## src/rtl/pt_responder_pkg.sv

```systemverilog
// Shared types and constants for the page-table-walk responder.
package pt_responder_pkg;

  // Transaction sequencer states
  typedef enum logic [2:0] {
    ST_IDLE    = 3'd0,
    ST_RD      = 3'd1,
    ST_WR      = 3'd2,
    ST_RD_RESP = 3'd3,
    ST_WR_DONE = 3'd4
  } state_e;

  localparam int unsigned PT_ENTRIES_DEF = 256;
  localparam logic [7:0]  PTE_INVALID    = 8'h00;

  // PTE bit positions as seen by the MMU
  localparam int PTE_VALID_BIT = 7;
  localparam int PTE_USER_BIT  = 6;
  localparam int PTE_WRITE_BIT = 5;
  localparam int PTE_EXEC_BIT  = 4;

  // True when addr lies in [base, base+entries) with 16-bit wraparound
  function automatic logic in_window(input logic [15:0] addr,
                                     input logic [15:0] base,
                                     input int unsigned entries);
    logic [15:0] off;
    off = addr - base;
    return {16'b0, off} < entries;
  endfunction

endpackage

```

## src/rtl/pt_responder_timeout.sv

```systemverilog
// Loadable down-counter bounding one memory transaction.
module pt_responder_timeout #(
  parameter int CYCLES = 64
) (
  input  logic clk,
  input  logic rst_n,
  input  logic load,
  input  logic en,
  output logic expire
);

  localparam int CW = $clog2(CYCLES);

  logic [CW-1:0] cnt_q, cnt_d;

  // Reload while idle so a fresh transaction starts at CYCLES-1; count down on each waiting cycle
  always_comb begin
    cnt_d = cnt_q;
    if (load)
      cnt_d = CW'(CYCLES - 1);
    else if (en && (cnt_q != '0))
      cnt_d = cnt_q - CW'(1);
  end

  // Counter register
  always_ff @(posedge clk or negedge rst_n) begin
    if (!rst_n) cnt_q <= '0;
    else        cnt_q <= cnt_d;
  end

  // Expires in the CYCLES-th waiting cycle; the caller gives a same-cycle ack priority
  assign expire = en && (cnt_q == '0);

endmodule

```

## src/rtl/pt_responder.sv

```systemverilog
// Memory-side responder for the MMU page-table-walk port: PTE reads, PTE
// write-through updates with TLB flush detection, and transaction timeouts.
module pt_responder
  import pt_responder_pkg::*;
#(
  parameter int          TIMEOUT_CYCLES = 64,
  parameter int unsigned PT_ENTRIES     = PT_ENTRIES_DEF
) (
  input  logic        clk,
  input  logic        rst_n,
  input  logic [15:0] pt_addr,
  input  logic        pt_read,
  output logic [7:0]  pt_data,
  output logic        pt_ready,
  input  logic [15:0] page_table_base,
  input  logic        upd_valid,
  input  logic [15:0] upd_addr,
  input  logic [7:0]  upd_data,
  output logic        upd_ready,
  output logic        tlb_flush,
  output logic        mem_req,
  output logic        mem_we,
  output logic [15:0] mem_addr,
  output logic [7:0]  mem_wdata,
  input  logic [7:0]  mem_rdata,
  input  logic        mem_ack,
  input  logic        err_clear,
  output logic        err_timeout,
  output logic        err_overrun
);

  state_e      state_q, state_d;
  logic        rd_pend_q, rd_pend_d;
  logic [15:0] rd_addr_q, rd_addr_d;
  logic [7:0]  pt_data_q, pt_data_d;
  logic        pt_ready_q, pt_ready_d;
  logic        upd_ready_q, upd_ready_d;
  logic        tlb_flush_q, tlb_flush_d;
  logic        mem_req_q, mem_req_d;
  logic        mem_we_q, mem_we_d;
  logic [15:0] mem_addr_q, mem_addr_d;
  logic [7:0]  mem_wdata_q, mem_wdata_d;
  logic        err_timeout_q, err_timeout_d;
  logic        err_overrun_q, err_overrun_d;
  logic        expire;

  pt_responder_timeout #(.CYCLES(TIMEOUT_CYCLES)) u_timeout (
    .clk    (clk),
    .rst_n  (rst_n),
    .load   (state_q == ST_IDLE),
    .en     (mem_req_q && !mem_ack),
    .expire (expire)
  );

  // Next-state and registered-output computation for the sequencer
  always_comb begin
    state_d       = state_q;
    rd_pend_d     = rd_pend_q;
    rd_addr_d     = rd_addr_q;
    pt_data_d     = pt_data_q;
    pt_ready_d    = 1'b0;
    upd_ready_d   = 1'b0;
    tlb_flush_d   = 1'b0;
    mem_req_d     = mem_req_q;
    mem_we_d      = mem_we_q;
    mem_addr_d    = mem_addr_q;
    mem_wdata_d   = mem_wdata_q;
    err_timeout_d = err_timeout_q & ~err_clear;
    err_overrun_d = err_overrun_q & ~err_clear;

    // Single-entry read capture; a second request while one is pending is lost
    if (pt_read) begin
      if (rd_pend_q) begin
        err_overrun_d = 1'b1;
      end else begin
        rd_pend_d = 1'b1;
        rd_addr_d = pt_addr;
      end
    end

    case (state_q)
      ST_IDLE: begin
        if (rd_pend_q) begin
          state_d    = ST_RD;
          mem_req_d  = 1'b1;
          mem_we_d   = 1'b0;
          mem_addr_d = rd_addr_q;
        end else if (upd_valid && !pt_read) begin
          // A read arriving this cycle beats a waiting update
          state_d     = ST_WR;
          mem_req_d   = 1'b1;
          mem_we_d    = 1'b1;
          mem_addr_d  = upd_addr;
          mem_wdata_d = upd_data;
        end
      end
      ST_RD: begin
        if (mem_ack || expire) begin
          pt_data_d  = mem_ack ? mem_rdata : PTE_INVALID;
          state_d    = ST_RD_RESP;
          mem_req_d  = 1'b0;
          pt_ready_d = 1'b1;
          if (!mem_ack) err_timeout_d = 1'b1;
        end
      end
      ST_RD_RESP: begin
        rd_pend_d = 1'b0;
        state_d   = ST_IDLE;
      end
      ST_WR: begin
        if (mem_ack || expire) begin
          state_d     = ST_WR_DONE;
          mem_req_d   = 1'b0;
          mem_we_d    = 1'b0;
          upd_ready_d = 1'b1;
          // The write landed (or was abandoned) either way, so stale TLB entries must go
          tlb_flush_d = in_window(mem_addr_q, page_table_base, PT_ENTRIES);
          if (!mem_ack) err_timeout_d = 1'b1;
        end
      end
      ST_WR_DONE: begin
        state_d = ST_IDLE;
      end
      default: begin
        state_d   = ST_IDLE;
        mem_req_d = 1'b0;
        mem_we_d  = 1'b0;
      end
    endcase
  end

  // State and output registers; async reset discards any transaction in flight
  always_ff @(posedge clk or negedge rst_n) begin
    if (!rst_n) begin
      state_q       <= ST_IDLE;
      rd_pend_q     <= 1'b0;
      rd_addr_q     <= '0;
      pt_data_q     <= '0;
      pt_ready_q    <= 1'b0;
      upd_ready_q   <= 1'b0;
      tlb_flush_q   <= 1'b0;
      mem_req_q     <= 1'b0;
      mem_we_q      <= 1'b0;
      mem_addr_q    <= '0;
      mem_wdata_q   <= '0;
      err_timeout_q <= 1'b0;
      err_overrun_q <= 1'b0;
    end else begin
      state_q       <= state_d;
      rd_pend_q     <= rd_pend_d;
      rd_addr_q     <= rd_addr_d;
      pt_data_q     <= pt_data_d;
      pt_ready_q    <= pt_ready_d;
      upd_ready_q   <= upd_ready_d;
      tlb_flush_q   <= tlb_flush_d;
      mem_req_q     <= mem_req_d;
      mem_we_q      <= mem_we_d;
      mem_addr_q    <= mem_addr_d;
      mem_wdata_q   <= mem_wdata_d;
      err_timeout_q <= err_timeout_d;
      err_overrun_q <= err_overrun_d;
    end
  end

  assign pt_data     = pt_data_q;
  assign pt_ready    = pt_ready_q;
  assign upd_ready   = upd_ready_q;
  assign tlb_flush   = tlb_flush_q;
  assign mem_req     = mem_req_q;
  assign mem_we      = mem_we_q;
  assign mem_addr    = mem_addr_q;
  assign mem_wdata   = mem_wdata_q;
  assign err_timeout = err_timeout_q;
  assign err_overrun = err_overrun_q;

endmodule

```

## config.mk

```make
export PLATFORM = ihp-sg13g2
export DESIGN_NAME = pt_responder
export DESIGN_NICKNAME = d
export VERILOG_FILES = /design/src/rtl/pt_responder_pkg.sv /design/src/rtl/pt_responder_timeout.sv /design/src/rtl/pt_responder.sv
export SDC_FILE = /design/constraint.sdc
export NUM_CORES = 1
export LEC_CHECK = 0
export ABC_CLOCK_PERIOD_IN_PS = 2330
export BUFFER_PORTS_ARGS = -buffer_cell sg13g2_buf_2
export CORE_MARGIN = 35
export CORE_UTILIZATION = 53
export CTS_CLUSTER_DIAMETER = 50
export DETAILED_ROUTE_END_ITERATION = 12
export GPL_TIMING_DRIVEN = 1
export PLACE_DENSITY_LB_ADDON = 0.25
export SLEW_MARGIN = 20
export SYNTH_ARGS = -nofsm -noshare
export SYNTH_HDL_FRONTEND = slang
export SYNTH_SLANG_ARGS = --single-unit
```

## constraint.sdc

```tcl
create_clock -name clk -period 2.33 [get_ports clk]
set_clock_uncertainty 0.15 [all_clocks]
set_input_delay 0.466 -clock clk [delete_from_list [all_inputs] [get_ports clk]]
set_output_delay 0.466 -clock clk [all_outputs]
set_load 0.02 [all_outputs]
```

# Word-level counts from Yosys, hierarchy flattened
# Index checks and enable logic that the tools add are counted.
dict set report op_classes {
  n_lt_le_gt_ge 1
  reduce_logical 23
  add_sub_neg 2
  eq_ne 8
  bitwise_logic 6
  muxes 28
}
# operator n
set op_table {}
lappend op_table {{16-bit two-way mux} 2}
lappend op_table {{16-bit by 9-bit < comparator with 1-bit output, second input constant} 1}
lappend op_table {{1-bit two-way mux} 16}
lappend op_table {{16-bit subtractor} 1}
lappend op_table {{3-bit two-way mux} 4}
lappend op_table {{6-bit two-way mux} 2}
lappend op_table {{3-bit AND reduction} 4}
lappend op_table {{3-bit one-hot mux with 3 select lines} 1}
lappend op_table {{8-bit two-way mux} 1}
lappend op_table {{3-bit by 2-bit == test with 1-bit output, second input constant} 2}
lappend op_table {{6-bit zero test} 1}
lappend op_table {{1-bit one-hot mux with 3 select lines} 2}
lappend op_table {{2-bit AND reduction} 3}
lappend op_table {{2-bit nonzero test} 3}
lappend op_table {{6-bit nonzero test} 1}
lappend op_table {{6-bit by 1-bit subtractor with 6-bit output, second input constant} 1}
lappend op_table {{1-bit logical AND} 4}
lappend op_table {{2-bit != test, second input constant} 2}
lappend op_table {{1-bit inverter} 4}
lappend op_table {{2-bit OR reduction} 2}
lappend op_table {{3-bit by 1-bit == test with 1-bit output, second input constant} 1}
lappend op_table {{3-bit == test, second input constant} 1}
lappend op_table {{3-bit zero test} 1}
lappend op_table {{3-bit != test, second input constant} 1}
lappend op_table {{5 further kinds} 7}
dict set report totals {
  out_inout_bits 39
  register_bits 65
  input_bits 70
  word_cells 82
}

# Depth between registers and ports, before layout
# Gate-level depths: netlist of run 1.
dict set report logic_depth {
  ltp_word 6
  ltp_mapped 11
  ltp_nobuf 11
}

# Modules after synthesis
# From an unflattened synthesis of run 1, not the netlist that was laid out.
dict set report unflattened {
  cells_unflattened 359
  hier_area_um2 6134.0
}
# mod instances seq_area_each_um2 area_each_um2 cells_each
set by_module_without_submodules {}
lappend by_module_without_submodules {pt_responder 1 2890.3 5587.8 328}
lappend by_module_without_submodules {pt_responder_timeout 1 293.9 546.1 31}

# Worst setup path after synthesis of run 1
# OpenSTA, ideal clock, no wires.
dict set report synth_path {
  path_kind {input -> register}
  from {input page_table_base[5]}
  to {register tlb_flush_q, in the netlist tlb_flush}
  cell_stages 11
  setup_slack_ns 0.188
  t_arrival_ns 1.872
  path_buffers 0
  setup_ns 0.120
  required_ns 2.060
  cell_sequence {nand2b_2 > and4_2 > and2_1 > a221oi_1 > o21ai_1 > a221oi_1 > nor4_1 > nor3_2 > mux2_2 > nand2_1 > and4_1}
}
dict set report synth_between {
  elab_chain_len 4
}
# item line
set synth_lines {}
lappend synth_lines {{start, declared} pt_responder.sv:15} ;# input logic [15:0] page_table_base,
lappend synth_lines {{16-bit subtractor} pt_responder_pkg.sv:27} ;# off = addr - base;
lappend synth_lines {{16-bit by 9-bit < comparator with 1-bit output} pt_responder_pkg.sv:28} ;# return {16'b0, off} < entries;
lappend synth_lines {{1-bit two-way mux} pt_responder.sv:111} ;# if (mem_ack || expire) begin
lappend synth_lines {{1-bit two-way mux} pt_responder.sv:81} ;# case (state_q)
lappend synth_lines {{named net tlb_flush_d} pt_responder.sv:38} ;# logic tlb_flush_q, tlb_flush_d;
lappend synth_lines {{end signal, assigned} pt_responder.sv:155} ;# tlb_flush_q <= tlb_flush_d;
lappend synth_lines {{end, declared} pt_responder.sv:38}
# The timed path passes the listed nets, and every way through them passes these cells.
# A chain may end at the register's enable or synchronous reset.

# Final worst setup path of run 1
dict set report layout_path {
  from {register mem_addr_q[4], in the netlist mem_addr[4]}
  to {register tlb_flush_q, in the netlist tlb_flush}
}
dict set report layout_between {
  elab_chain_len 4
}
# item line
set layout_lines {}
lappend layout_lines {{start, declared} pt_responder.sv:41} ;# logic [15:0] mem_addr_q, mem_addr_d;
lappend layout_lines {{start signal, assigned} pt_responder.sv:158} ;# mem_addr_q <= mem_addr_d;
lappend layout_lines {{16-bit subtractor} pt_responder_pkg.sv:27}
lappend layout_lines {{16-bit by 9-bit < comparator with 1-bit output} pt_responder_pkg.sv:28}
lappend layout_lines {{1-bit two-way mux} pt_responder.sv:111}
lappend layout_lines {{1-bit two-way mux} pt_responder.sv:81}
lappend layout_lines {{named net tlb_flush_d} pt_responder.sv:38}
# The timed path passes the listed nets, and every way through them passes these cells.

==> results of run 1 <==
[synthesized netlist by cell type, types with 11 or more instances]
cell	count	share of area
nand2_1	36	0.043
mux2_1	29	0.087
o21ai_1	29	0.044
nor3_1	12	0.018
nor2_1	13	0.016
buf_1	14	0.017
and2_1	19	0.029
nand2b_1	21	0.032
inv_1	27	0.024
dfrbpq_1	65	0.53
a21oi_1	25	0.038
a22oi_1	11	0.020
[through the flow]
stage / utilization / hold slack [ns] / setup WS (ns)
6_report: 0.6955 / 0.1410 / 0.1953
5_1_grt: 0.6955 / 0.1440 / 0.09492
4_1_cts: 0.6955 / 0.1456 / 0.2158
3_5_place_dp: 0.6520 / 0.1384 / -0.09176
3_3_place_gp: 0.6520 / 0.1312 / -0.005481
2_1_floorplan: - / 0.1372 / 0.1878
[power breakdown]
part	switching (mW)	internal (mW)	total, mW
registers	0.204	2.16	2.36
logic	0.826	0.695	1.52
clock network	0.318	0.536	0.854
[how the worst min path moves through the flow]
| stage | start | endpoint | slack [ns] | depth (start not counted) |
|---|---|---|---|---|
| final | mem_we | mem_we | 0.14 | 2 |
| after global routing | mem_rdata[4] | pt_data[4] | 0.14 | 3 |
| after CTS | mem_rdata[7] | pt_data[7] | 0.15 | 3 |
| after detailed placement | mem_we | mem_we | 0.14 | 2 |
| after global placement | mem_we | mem_we | 0.13 | 2 |
| after floorplan | u_timeout.cnt_q[5] | u_timeout.cnt_q[5] | 0.14 | 2 |
[routing by layer]
| metal | part of all wire | global-route usage |
|---|---|---|
| Metal2 | 0.56 | 0.1511 |
| Metal3 | 0.43 | 0.09425 |
| Metal4 | 0.012 | 0 |
| Metal5 | 0 | 0 |
[worst max-delay path: cells and delay by family (launching register included)]
family / cells / cell delay, ns
AND/OR/NAND/NOR: 6 / 0.67
multiplexers: 1 / 0.21
AO/OA/AOI/OAI: 3 / 0.64
flip-flops: 1 / 0.21
XOR/XNOR: 1 / 0.12
[cells by family (layout without fill, tap and decap cells)]
logic type / count (synthesis) / count (layout) / share of synthesized area
AO/OA/AOI/OAI: 73 / 73 / 0.1191
multiplexers: 30 / 30 / 0.09056
flip-flops: 65 / 65 / 0.5280
buffers and inverters: 41 / 192 / 0.04122
AND/OR/NAND/NOR: 136 / 136 / 0.2019
XOR/XNOR: 8 / 8 / 0.01926
[sequential cells by signal (all words and copies together), names as in the netlist]
register,flops
err_overrun,1
err_timeout,1
mem_addr,16
mem_req,1
mem_wdata,8
mem_we,1
pt_data,8
pt_ready,1
rd_addr_q,16
rd_pend_q,1
state_q,3
tlb_flush,1
u_timeout.cnt_q,6
upd_ready,1
[final cells by class]
| cell class | count | share of cell area |
|---|---|---|
| Clock buffer | 17 | 0.05181 |
| Timing Repair Buffer | 133 | 0.1535 |
| Sequential cell | 65 | 0.4210 |
| Inverter | 27 | 0.01943 |
| Multi-Input combinational cell | 247 | 0.3435 |
| Clock inverter | 15 | 0.01079 |
[cell usage in the layout (no fill, tap or decap)]
| cell | Yosys | routed |
|---|---|---|
| and4_2 | 1 | 1 |
| nand2_1 | 36 | 36 |
| nor2_1 | 13 | 13 |
| or3_1 | 2 | 2 |
| nor4_2 | 1 | 1 |
| or3_2 | 2 | 2 |
| nand4_1 | 1 | 1 |
| inv_1 | 27 | 42 |
| o21ai_1 | 29 | 29 |
| and4_1 | 1 | 1 |
| a221oi_1 | 4 | 4 |
| or2_1 | 4 | 4 |
| buf_2 | 0 | 108 |
| nor2b_1 | 8 | 8 |
| a21o_1 | 4 | 4 |
| buf_1 | 14 | 25 |
| xnor2_1 | 6 | 6 |
| and2_1 | 19 | 19 |
| buf_8 | 0 | 16 |
| nor3_1 | 12 | 12 |
| nand2b_2 | 1 | 1 |
| nand3_1 | 6 | 6 |
| mux2_2 | 1 | 1 |
| a22oi_1 | 11 | 11 |
| nor3_2 | 1 | 1 |
| nand2b_1 | 21 | 21 |
| mux2_1 | 29 | 29 |
| buf_4 | 0 | 1 |
| a21oi_1 | 25 | 25 |
| nand3b_1 | 1 | 1 |
| nor4_1 | 6 | 6 |
| dfrbpq_1 | 65 | 65 |
| xor2_1 | 2 | 2 |
==> impl_metrics.csv, run 1 <==
group,metric,value,unit
route,routed_wl,13950,um
floorplanning,die-height,176.7,um
place,globalplace.congestion,0.5450,
place,hpwl,11640,um
timing,relSlewSlack,0.8876,
timing,fin_crit_sh,0.9162,
status,violations,"fanout limit",
clock_tree,cts_sinks,65,
global_routing,overflow,0,
route,wire_per_inst,27.68,um
cells_and_area,finalNetCount,561,
synth,seq_area_frac_synth,0.5280,
worst_setup_path,worst_path_most_repeated_cell,"a221oi_1",
floorplanning,die_width,176.7,um
worst_setup_path,r2r_cells,11,
timing,timing.final.crit_period,2.135,ns
floorplanning,start_util,0.5546,
clock_tree,cts_buffer_depth,2,
floorplanning,core_area,10880,sq um
clock_tree,cts_max_level,4,
worst_setup_path,path_class,"reg2reg",
floorplanning,taps,0,
route,drcViolationCount,0,
worst_setup_path,cp_max_fo,4,
timing,rsz0062_at_grt,"no",
worst_setup_path,crit_path_max_incr_delay,0.26,ns
synth,synth.cell_area,6031,sq um
flow_run,maxCapViolations,0,
route,vias_per_cell,5.722,
global_routing,grt_util_all_layers,0.05986,
timing,max_freq,468.5,MHz
timing,worst_pin_slew,0.2819,ns
timing,finalSetupTns,0,ns
synth,synth_seq_cells,65,
timing,finalHoldViolCount,0,
clock_tree,hold_buffers,0,
worst_hold_path,min_path_type,"reg2reg",
worst_setup_path,crit_start,"mem_addr[4]",
worst_setup_path,start_kind,"register",
global_routing,grt_pass1_vias,2934,
power_and_ir_drop,power.density,626.0,nW/um^2
clock_tree,clock_latency,0.33,ns
floorplanning,rows,27,
cells_and_area,num_antenna_cells,0,
clock_tree,cts_tree,"built",
synth,synth_ff_type,"dfrbpq_1",
global_routing,grt_pass1_wl,20600,um
clock_tree,cts-resized-gates,0,
power_and_ir_drop,p_leak,260.2,nW
place,dpl_cell_area,7091,sq um
cells_and_area,fillCellCount,513,
floorplanning,io_pins,109,
place,placedCellCount,472,
clock_tree,clk_pin_slew_worst_paths,0.03,ns
worst_setup_path,crit_slowest_cell,"a221oi_1",
route,ant_nets,0,
power_and_ir_drop,peakVddDrop,6.161,mV
worst_setup_path,crit_required,2.39,ns
route,wl_metal2,7744,um
synth,synth_nets,423,
cells_and_area,multi_input_area,2598,sq um
clock_tree,numCtsBuffers,17,
worst_setup_path,rrSetupSlack,0.20,ns
route,drt_first_pass_iters,4,
timing,drv_fanout,1,
cells_and_area,synthToLayoutAreaGrowth,25.42,%
cells_and_area,fin_area,7564,sq um
floorplanning,die_area,31210,sq um
route,route.metal4.wl,170,um
cells_and_area,instances_no_fill,504,
clock_tree,postCtsSetupRepairBufs,0,
synth,syn_avg_cell_area,17.09,sq um
synth,yosys_warnings,1,
cells_and_area,drive_above_1_share,0.2619,
global_routing,antenna_found_initial,0,
worst_setup_path,end_kind,"register",
worst_setup_path,path_cells,"xnor2_1, and4_2, and2_1, a221oi_1, o21ai_1, a221oi_1, nor4_1, nor3_2, mux2_2, nand2_1, and4_1",
route,first_iter_violations,171,
power_and_ir_drop,power,4.735,mW
worst_setup_path,worstReg2RegStart,"mem_addr[4]",
global_routing,grt_max_degree,17,
timing,setup_violations,0,
route,vias,2884,
worst_setup_path,endpoint,"tlb_flush",
timing,drv_slew,0,
status,status,"finished, violations left",
worst_setup_path,cp_data_arrival_time,2.20,ns
cells_and_area,seqCellArea,3184,sq um
synth,synthesis.instances,353,
worst_setup_path,r2r-end,"tlb_flush",
route,route.metal3.wl,6034,um
clock_tree,clock-root-buffer,"buf_4",
synth,yosysUniqueCellTypes,30,
place,io_buffers,108,
Note: power is estimated with default switching activity, not from simulation.
==> run 2: changes to the inputs <==
--- a/config.mk
+++ b/config.mk
@@ -5,7 +5,6 @@
 export SDC_FILE = /design/constraint.sdc
 export NUM_CORES = 1
 export LEC_CHECK = 0
-export ABC_CLOCK_PERIOD_IN_PS = 2330
 export BUFFER_PORTS_ARGS = -buffer_cell sg13g2_buf_2
 export CORE_MARGIN = 35
 export CORE_UTILIZATION = 53
@@ -16,4 +15,5 @@
 export SLEW_MARGIN = 20
 export SYNTH_ARGS = -nofsm -noshare
 export SYNTH_HDL_FRONTEND = slang
+export SYNTH_HIERARCHICAL = 1
 export SYNTH_SLANG_ARGS = --single-unit
==> impl_metrics.csv, run 2 <==
group,metric,value,unit
global_routing,grt_pass1_vias,2956,
timing,timing.final.crit_period,1.930,ns
route,drt_first_pass_iters,4,
power_and_ir_drop,power,4.817,mW
clock_tree,cts_buffer_depth,2,
power_and_ir_drop,peakVddDrop,4.378,mV
flow_run,maxCapViolations,0,
synth,seq_area_frac_synth,0.5191,
cells_and_area,synthToLayoutAreaGrowth,25.35,%
status,violations,"fanout limit",
power_and_ir_drop,p_leak,254.6,nW
synth,synth.cell_area,6134,sq um
timing,max_freq,518.0,MHz
route,drcViolationCount,0,
route,vias_per_cell,5.924,
clock_tree,cts_tree,"built",
global_routing,antenna_found_initial,0,
timing,fin_crit_sh,0.8285,
worst_setup_path,end_kind,"register",
place,hpwl,12360,um
synth,post-synth-top-count-cell,"dfrbpq_1",
floorplanning,die_area,31540,sq um
floorplanning,core_area,10970,sq um
timing,relSlewSlack,0.8048,
clock_tree,hold_buffers,0,
cells_and_area,drive_above_1_share,0.2573,
worst_setup_path,cp_max_fo,7,
power_and_ir_drop,clock_power_share,0.179,
global_routing,grt_max_degree,17,
floorplanning,io_pins,109,
route,ant_nets,0,
synth,synth_top_area_cell,"dfrbpq_1",
synth,yosys_warnings,4,
cells_and_area,final_common_cell,"buf_2",
synth,synth_top_area_frac,0.5191,
cells_and_area,final_cell_mix,"buf_2, dfrbpq_1, inv_1, mux2_1, a21oi_1",
cells_and_area,fillCellCount,538,
timing,finalSetupTns,0,ns
timing,finalHoldViolCount,0,
power_and_ir_drop,internal-power,3.428,mW
timing,drv_slew,0,
timing,drv_fanout,1,
status,status,"finished, violations left",
clock_tree,clock-root-buffer,"buf_4",
floorplanning,taps,0,
worst_setup_path,cp_data_arrival_time,1.96,ns
clock_tree,clock_latency,0.33,ns
synth,syn_avg_cell_area,17.09,sq um
clock_tree,cts_max_level,4,
worst_setup_path,crit_required,2.36,ns
synth,synthTopCellsByCount,"dfrbpq_1, mux2_1, a21oi_1, inv_1, nor2_1",
power_and_ir_drop,combPwrFrac,0.331,
worst_setup_path,path_class,"reg2reg",
synth,synthTopCellsByArea,"dfrbpq_1, mux2_1, a21oi_1",
cells_and_area,seqCellArea,3184,sq um
floorplanning,rows,27,
clock_tree,clk_pin_slew_worst_paths,0.03,ns
route,first_iter_violations,148,
timing,setup_violations,0,
global_routing,grt_util_all_layers,0.06269,
power_and_ir_drop,p_switching,1.388,mW
synth,synth_ff_type,"dfrbpq_1",
floorplanning,die-height,177.6,um
global_routing,grt_pass1_wl,21450,um
clock_tree,cts-resized-gates,0,
route,wire_per_inst,28.71,um
cells_and_area,finalNetCount,570,
cells_and_area,fin_util,0.7007,
synth,synth_seq_cells,65,
power_and_ir_drop,p_sw_frac,0.2882,
place,placedCellCount,481,
floorplanning,start_util,0.5590,
place,io_buffers,108,
route,routed_wl,14730,um
floorplanning,die_width,177.6,um
synth,synthesis.instances,359,
clock_tree,numCtsBuffers,17,
power_and_ir_drop,sequentialPowerShare,0.489,
cells_and_area,instances_no_fill,513,
place,globalplace.congestion,0.5291,
synth,synth_nets,429,
worst_setup_path,start_kind,"register",
power_and_ir_drop,power.density,626.5,nW/um^2
cells_and_area,multi_input_area,2698,sq um
clock_tree,postCtsSetupRepairBufs,0,
clock_tree,cts_sinks,65,
timing,worst_pin_slew,0.4895,ns
cells_and_area,num_antenna_cells,0,
timing,rsz0062_at_grt,"no",
worst_hold_path,min_path_type,"reg2reg",
synth,yosysUniqueCellTypes,32,
global_routing,overflow,0,
route,vias,3039,
[run 2: cell count changes after synthesis, sizes merged, moves of 6 or more]
cell / delta
nand2b: -10
mux2: +6
nor2: +16
nor2b: +11
a21oi: +7
nand2: -17
[run 2: final cells by class]
class	instances	share of cell area
clock buffer	17	0.05097
inverter	29	0.02053
timing repair buffer	135	0.1529
multi-input combinational	252	0.3509
sequential	65	0.4141
clock inverter	15	0.01062
[run 2: kinds of logic (layout without fill, tap and decap cells)]
logic type | count (synthesis) | after routing | share of synthesized area
buffers and inverters | 42 | 196 | 0.04112
multiplexers | 36 | 36 | 0.1065
AND/OR/NAND/NOR | 131 | 131 | 0.1943
AO/OA/AOI/OAI | 81 | 81 | 0.1295
flip-flops | 65 | 65 | 0.5191
XOR/XNOR | 4 | 4 | 0.009465
[run 2: metal layers]
metal   vias to the layer above  wire length [um]  GRT usage
Metal3                       68              5471    0.08513
Metal1                     1590                 -          -
Metal5                        -                51          0
Metal2                     1376              8881     0.1730
Metal4                        5               325   0.002525
[run 2: power groups by stage]
stage | combinational, mW | sequential, mW | clock [mW]
finish | 1.60 | 2.36 | 0.863
global route | 1.76 | 2.39 | 0.927
CTS | 1.62 | 2.36 | 0.878
detailed placement | 1.61 | 2.37 | 0
global placement | 1.56 | 2.36 | 0
floorplan | 0.931 | 2.48 | 0
[run 2: critical path: stages (launching register included)]
cell,delay (ns)
dfrbpq_1,0.22
nor2b_1,0.17
nand2b_2,0.09
nand2b_2,0.17
nor2b_1,0.13
o21ai_1,0.15
nor3_1,0.18
nand2_1,0.08
nor4_1,0.17
nand4_1,0.15
a221oi_1,0.12
[run 2: worst paths after layout]
kind,from,cells after the start,slack [ns],to
setup / recovery,mem_req,10,0.40,tlb_flush
hold / removal,mem_we,2,0.15,mem_we
setup reg to reg,mem_req,10,0.40,tlb_flush
hold reg to reg,mem_we,2,0.15,mem_we
max in group asynchronous,rst_n,3,1.26,tlb_flush
min in group asynchronous,rst_n,1,0.23,pt_data[3]
[run 2: stage by stage]
| step | area (sq um) | hold slack [ns] | setup WS [ns] |
|---|---|---|---|
| after floorplan | 6134 | 0.1477 | 0.4695 |
| after global placement | 7216 | 0.1391 | 0.2691 |
| after detailed placement | 7216 | 0.1399 | 0.1412 |
| after CTS | 7689 | 0.1505 | 0.4049 |
| after global routing | 7689 | 0.1520 | 0.2741 |
| final | 7689 | 0.1480 | 0.3995 |
==> run 3: changes to the inputs <==
--- a/config.mk
+++ b/config.mk
@@ -5,6 +5,7 @@
 export SDC_FILE = /design/constraint.sdc
 export NUM_CORES = 1
 export LEC_CHECK = 0
+export ABC_AREA = 1
 export BUFFER_PORTS_ARGS = -buffer_cell sg13g2_buf_2
 export CORE_MARGIN = 35
 export CORE_UTILIZATION = 53
==> constraint.sdc (replaced) <==
create_clock -name clk -period 1.9 [get_ports clk]
set_clock_uncertainty 0.15 [all_clocks]
set_input_delay 0.38 -clock clk [delete_from_list [all_inputs] [get_ports clk]]
set_output_delay 0.38 -clock clk [all_outputs]
set_load 0.02 [all_outputs]
==> impl_metrics.csv, run 3 <==
group,metric,value,unit
cells_and_area,synthToLayoutAreaGrowth,26.24,%
synth,synth_ff_type,"dfrbpq_1",
worst_setup_path,end_kind,"register",
clock_tree,clock-root-buffer,"buf_4",
clock_tree,numCtsBuffers,17,
cells_and_area,fillCellCount,537,
clock_tree,clock_latency,0.32,ns
timing,max_freq,593.3,MHz
synth,syn_avg_cell_area,15.78,sq um
timing,relSlewSlack,0.9037,
worst_setup_path,path_cells,"nor3_2, nand4_1, nor2_1, nor2_1, a21oi_1, nor2_1, nor4_2, nand2_1, buf_2, mux2_1",
route,wire_per_inst,24.52,um
synth,yosys_warnings,4,
worst_setup_path,crit_required,1.96,ns
cells_and_area,fin_util,0.7063,
synth,synthTopCellsByCount,"dfrbpq_1, inv_1, nand2_1, nor2_1, o21ai_1",
power_and_ir_drop,p_leak,252.6,nW
worst_setup_path,start_kind,"register",
place,io_buffers,108,
cells_and_area,num_antenna_cells,0,
clock_tree,cts_max_level,4,
timing,worst_pin_slew,0.2414,ns
timing,drv_fanout,1,
floorplanning,core_area,10970,sq um
power_and_ir_drop,power,5.883,mW
power_and_ir_drop,peakVddDrop,8.660,mV
synth,synthesis.instances,389,
worst_setup_path,path_class,"reg2reg",
synth,synth_nets,459,
floorplanning,rows,27,
route,routed_wl,13540,um
route,first_iter_violations,106,
power_and_ir_drop,clock_power_share,0.178,
power_and_ir_drop,p_switching,1.740,mW
flow_run,maxCapViolations,0,
global_routing,use_metal2,0.1503,
power_and_ir_drop,internal-power,4.143,mW
place,globalplace.congestion,0.5413,
global_routing,grt-busiest-layer,"Metal2",
floorplanning,die_area,31550,sq um
worst_setup_path,worst_path_most_repeated_cell,"nor2_1",
timing,timing.final.crit_period,1.686,ns
global_routing,metal4_usage,0,
synth,synth.cell_area,6140,sq um
place,hpwl,11670,um
clock_tree,cts-resized-gates,0,
power_and_ir_drop,p_sw_frac,0.2957,
clock_tree,cts_sinks,65,
clock_tree,clk_pin_slew_worst_paths,0.03,ns
timing,finalSetupTns,0,ns
global_routing,grt_max_degree,17,
worst_setup_path,crit_path_max_incr_delay,0.21,ns
cells_and_area,final_cell_mix,"buf_2, dfrbpq_1, inv_1, nand2_1, nor2_1",
worst_hold_path,min_path_type,"in2reg",
global_routing,grt_util_all_layers,0.05773,
global_routing,grt_pass1_vias,2898,
power_and_ir_drop,combPwrFrac,0.330,
timing,setup_violations,0,
floorplanning,io_pins,109,
cells_and_area,drive_above_1_share,0.2953,
synth,synth_top_area_frac,0.5186,
floorplanning,die_width,177.6,um
cells_and_area,final_common_cell,"buf_2",
worst_setup_path,cp_data_arrival_time,1.74,ns
route,vias,2841,
timing,fin_crit_sh,0.8871,
synth,seq_area_frac_synth,0.5186,
route,ant_nets,0,
global_routing,grt_pass1_wl,19910,um
route,drt_first_pass_iters,4,
clock_tree,postCtsSetupRepairBufs,0,
cells_and_area,finalNetCount,609,
route,drcViolationCount,0,
timing,rsz0062_at_grt,"no",
floorplanning,taps,0,
global_routing,metal3_usage,0.08735,
route,vias_per_cell,5.147,
timing,finalHoldViolCount,0,
clock_tree,cts_buffer_depth,2,
floorplanning,start_util,0.5595,
synth,synthTopCellsByArea,"dfrbpq_1, mux2_1, nand2_1",
status,violations,"fanout limit",
floorplanning,die-height,177.6,um
synth,synth_seq_cells,65,
synth,yosysUniqueCellTypes,28,
global_routing,overflow,0,
synth,synth_top_area_cell,"dfrbpq_1",
global_routing,antenna_found_initial,0,
worst_setup_path,crit_slowest_cell,"dfrbpq_1",
clock_tree,cts_tree,"built",
clock_tree,hold_buffers,0,
timing,drv_slew,0,
status,status,"finished, violations left",
power_and_ir_drop,power.density,759.0,nW/um^2
worst_setup_path,cp_max_fo,8,
power_and_ir_drop,sequentialPowerShare,0.493,
synth,post-synth-top-count-cell,"dfrbpq_1",
-- run 3: cell count changes after synthesis, moves of 9 or more --
cell | before | now
nand2_1 | 19 | 49
inv_1 | 29 | 49
nand2_2 | 0 | 17
and2_1 | 15 | 0
mux2_1 | 36 | 24
a22oi_1 | 14 | 3
nand2b_1 | 10 | 19
-- run 3: cell families (layout without fill, tap and decap cells) --
| family | Yosys count | after routing | synth area share |
|---|---|---|---|
| flip-flops | 65 | 65 | 0.5186 |
| multiplexers | 24 | 24 | 0.07092 |
| XOR/XNOR | 7 | 7 | 0.01655 |
| AND/OR/NAND/NOR | 167 | 167 | 0.2370 |
| AO/OA/AOI/OAI | 63 | 63 | 0.09455 |
| buffers and inverters | 63 | 226 | 0.06235 |
-- run 3: final timing paths --
| check | startpoint | to | slack [ns] | depth (start not counted) |
|---|---|---|---|---|
| setup / recovery | u_timeout/cnt_q[0] | mem_wdata[2] | 0.21 | 10 |
| min in group asynchronous | rst_n | mem_wdata[1] | 0.08 | 1 |
| hold reg to reg | pt_data[7] | pt_data[7] | 0.14 | 2 |
| max in group asynchronous | rst_n | mem_addr[12] | 0.98 | 3 |
| setup reg to reg | u_timeout/cnt_q[0] | mem_wdata[2] | 0.21 | 10 |
| hold / removal | err_clear | err_timeout | 0.06 | 2 |
-- run 3: power groups by stage --
| stage | combinational [mW] | sequential, mW | clock [mW] |
|---|---|---|---|
| 3_5_place_dp | 1.95 | 2.92 | 0 |
| 4_1_cts | 1.96 | 2.91 | 1.06 |
| 5_1_grt | 2.15 | 2.96 | 1.12 |
| 6_report | 1.94 | 2.90 | 1.04 |
| 3_3_place_gp | 1.90 | 2.90 | 0 |
| 2_1_floorplan | 1.15 | 3.05 | 0 |
-- run 3: layout make-up --
cell class,count,area [sq um],area share
repair buffers,139,1207,0.1557
multi-input cells,261,2573,0.3319
inverters,55,313.9,0.04050
clock inverters,15,81.65,0.01053
flip-flops and latches,65,3184,0.4108
clock buffers,17,391.9,0.05056
-- run 3: routing by layer --
layer / routed length, um / vias up / part of all wire
Metal1: - / 1609 / -
Metal2: 7983 / 1199 / 0.59
Metal3: 5455 / 33 / 0.40
Metal5: 0 / - / 0
Metal4: 95 / 0 / 0.0070
-- run 3: worst max-delay path: cells and delay by family (launching register included) --
kind                   cells  cell delay [ns]
and+or+nand+nor            7             0.79
DFF                        1             0.21
buffers and inverters      1             0.15
muxes                      1             0.15
AOI/OAI and AO/OA          1             0.13
-- run 3: per-stage QoR --
| step | cell area [sq um] | worst slack, ns | hold WS, ns | instances |
|---|---|---|---|---|
| after floorplan | 6140 | 0.2331 | 0.1214 | 389 |
| after global placement | 7276 | 0.1312 | 0.1280 | 520 |
| after detailed placement | 7276 | 0.08114 | 0.1340 | 520 |
| after CTS | 7749 | 0.1598 | 0.04876 | 552 |
| after global routing | 7751 | 0.05144 | 0.04000 | 552 |
| final | 7751 | 0.2145 | 0.05907 | 552 |
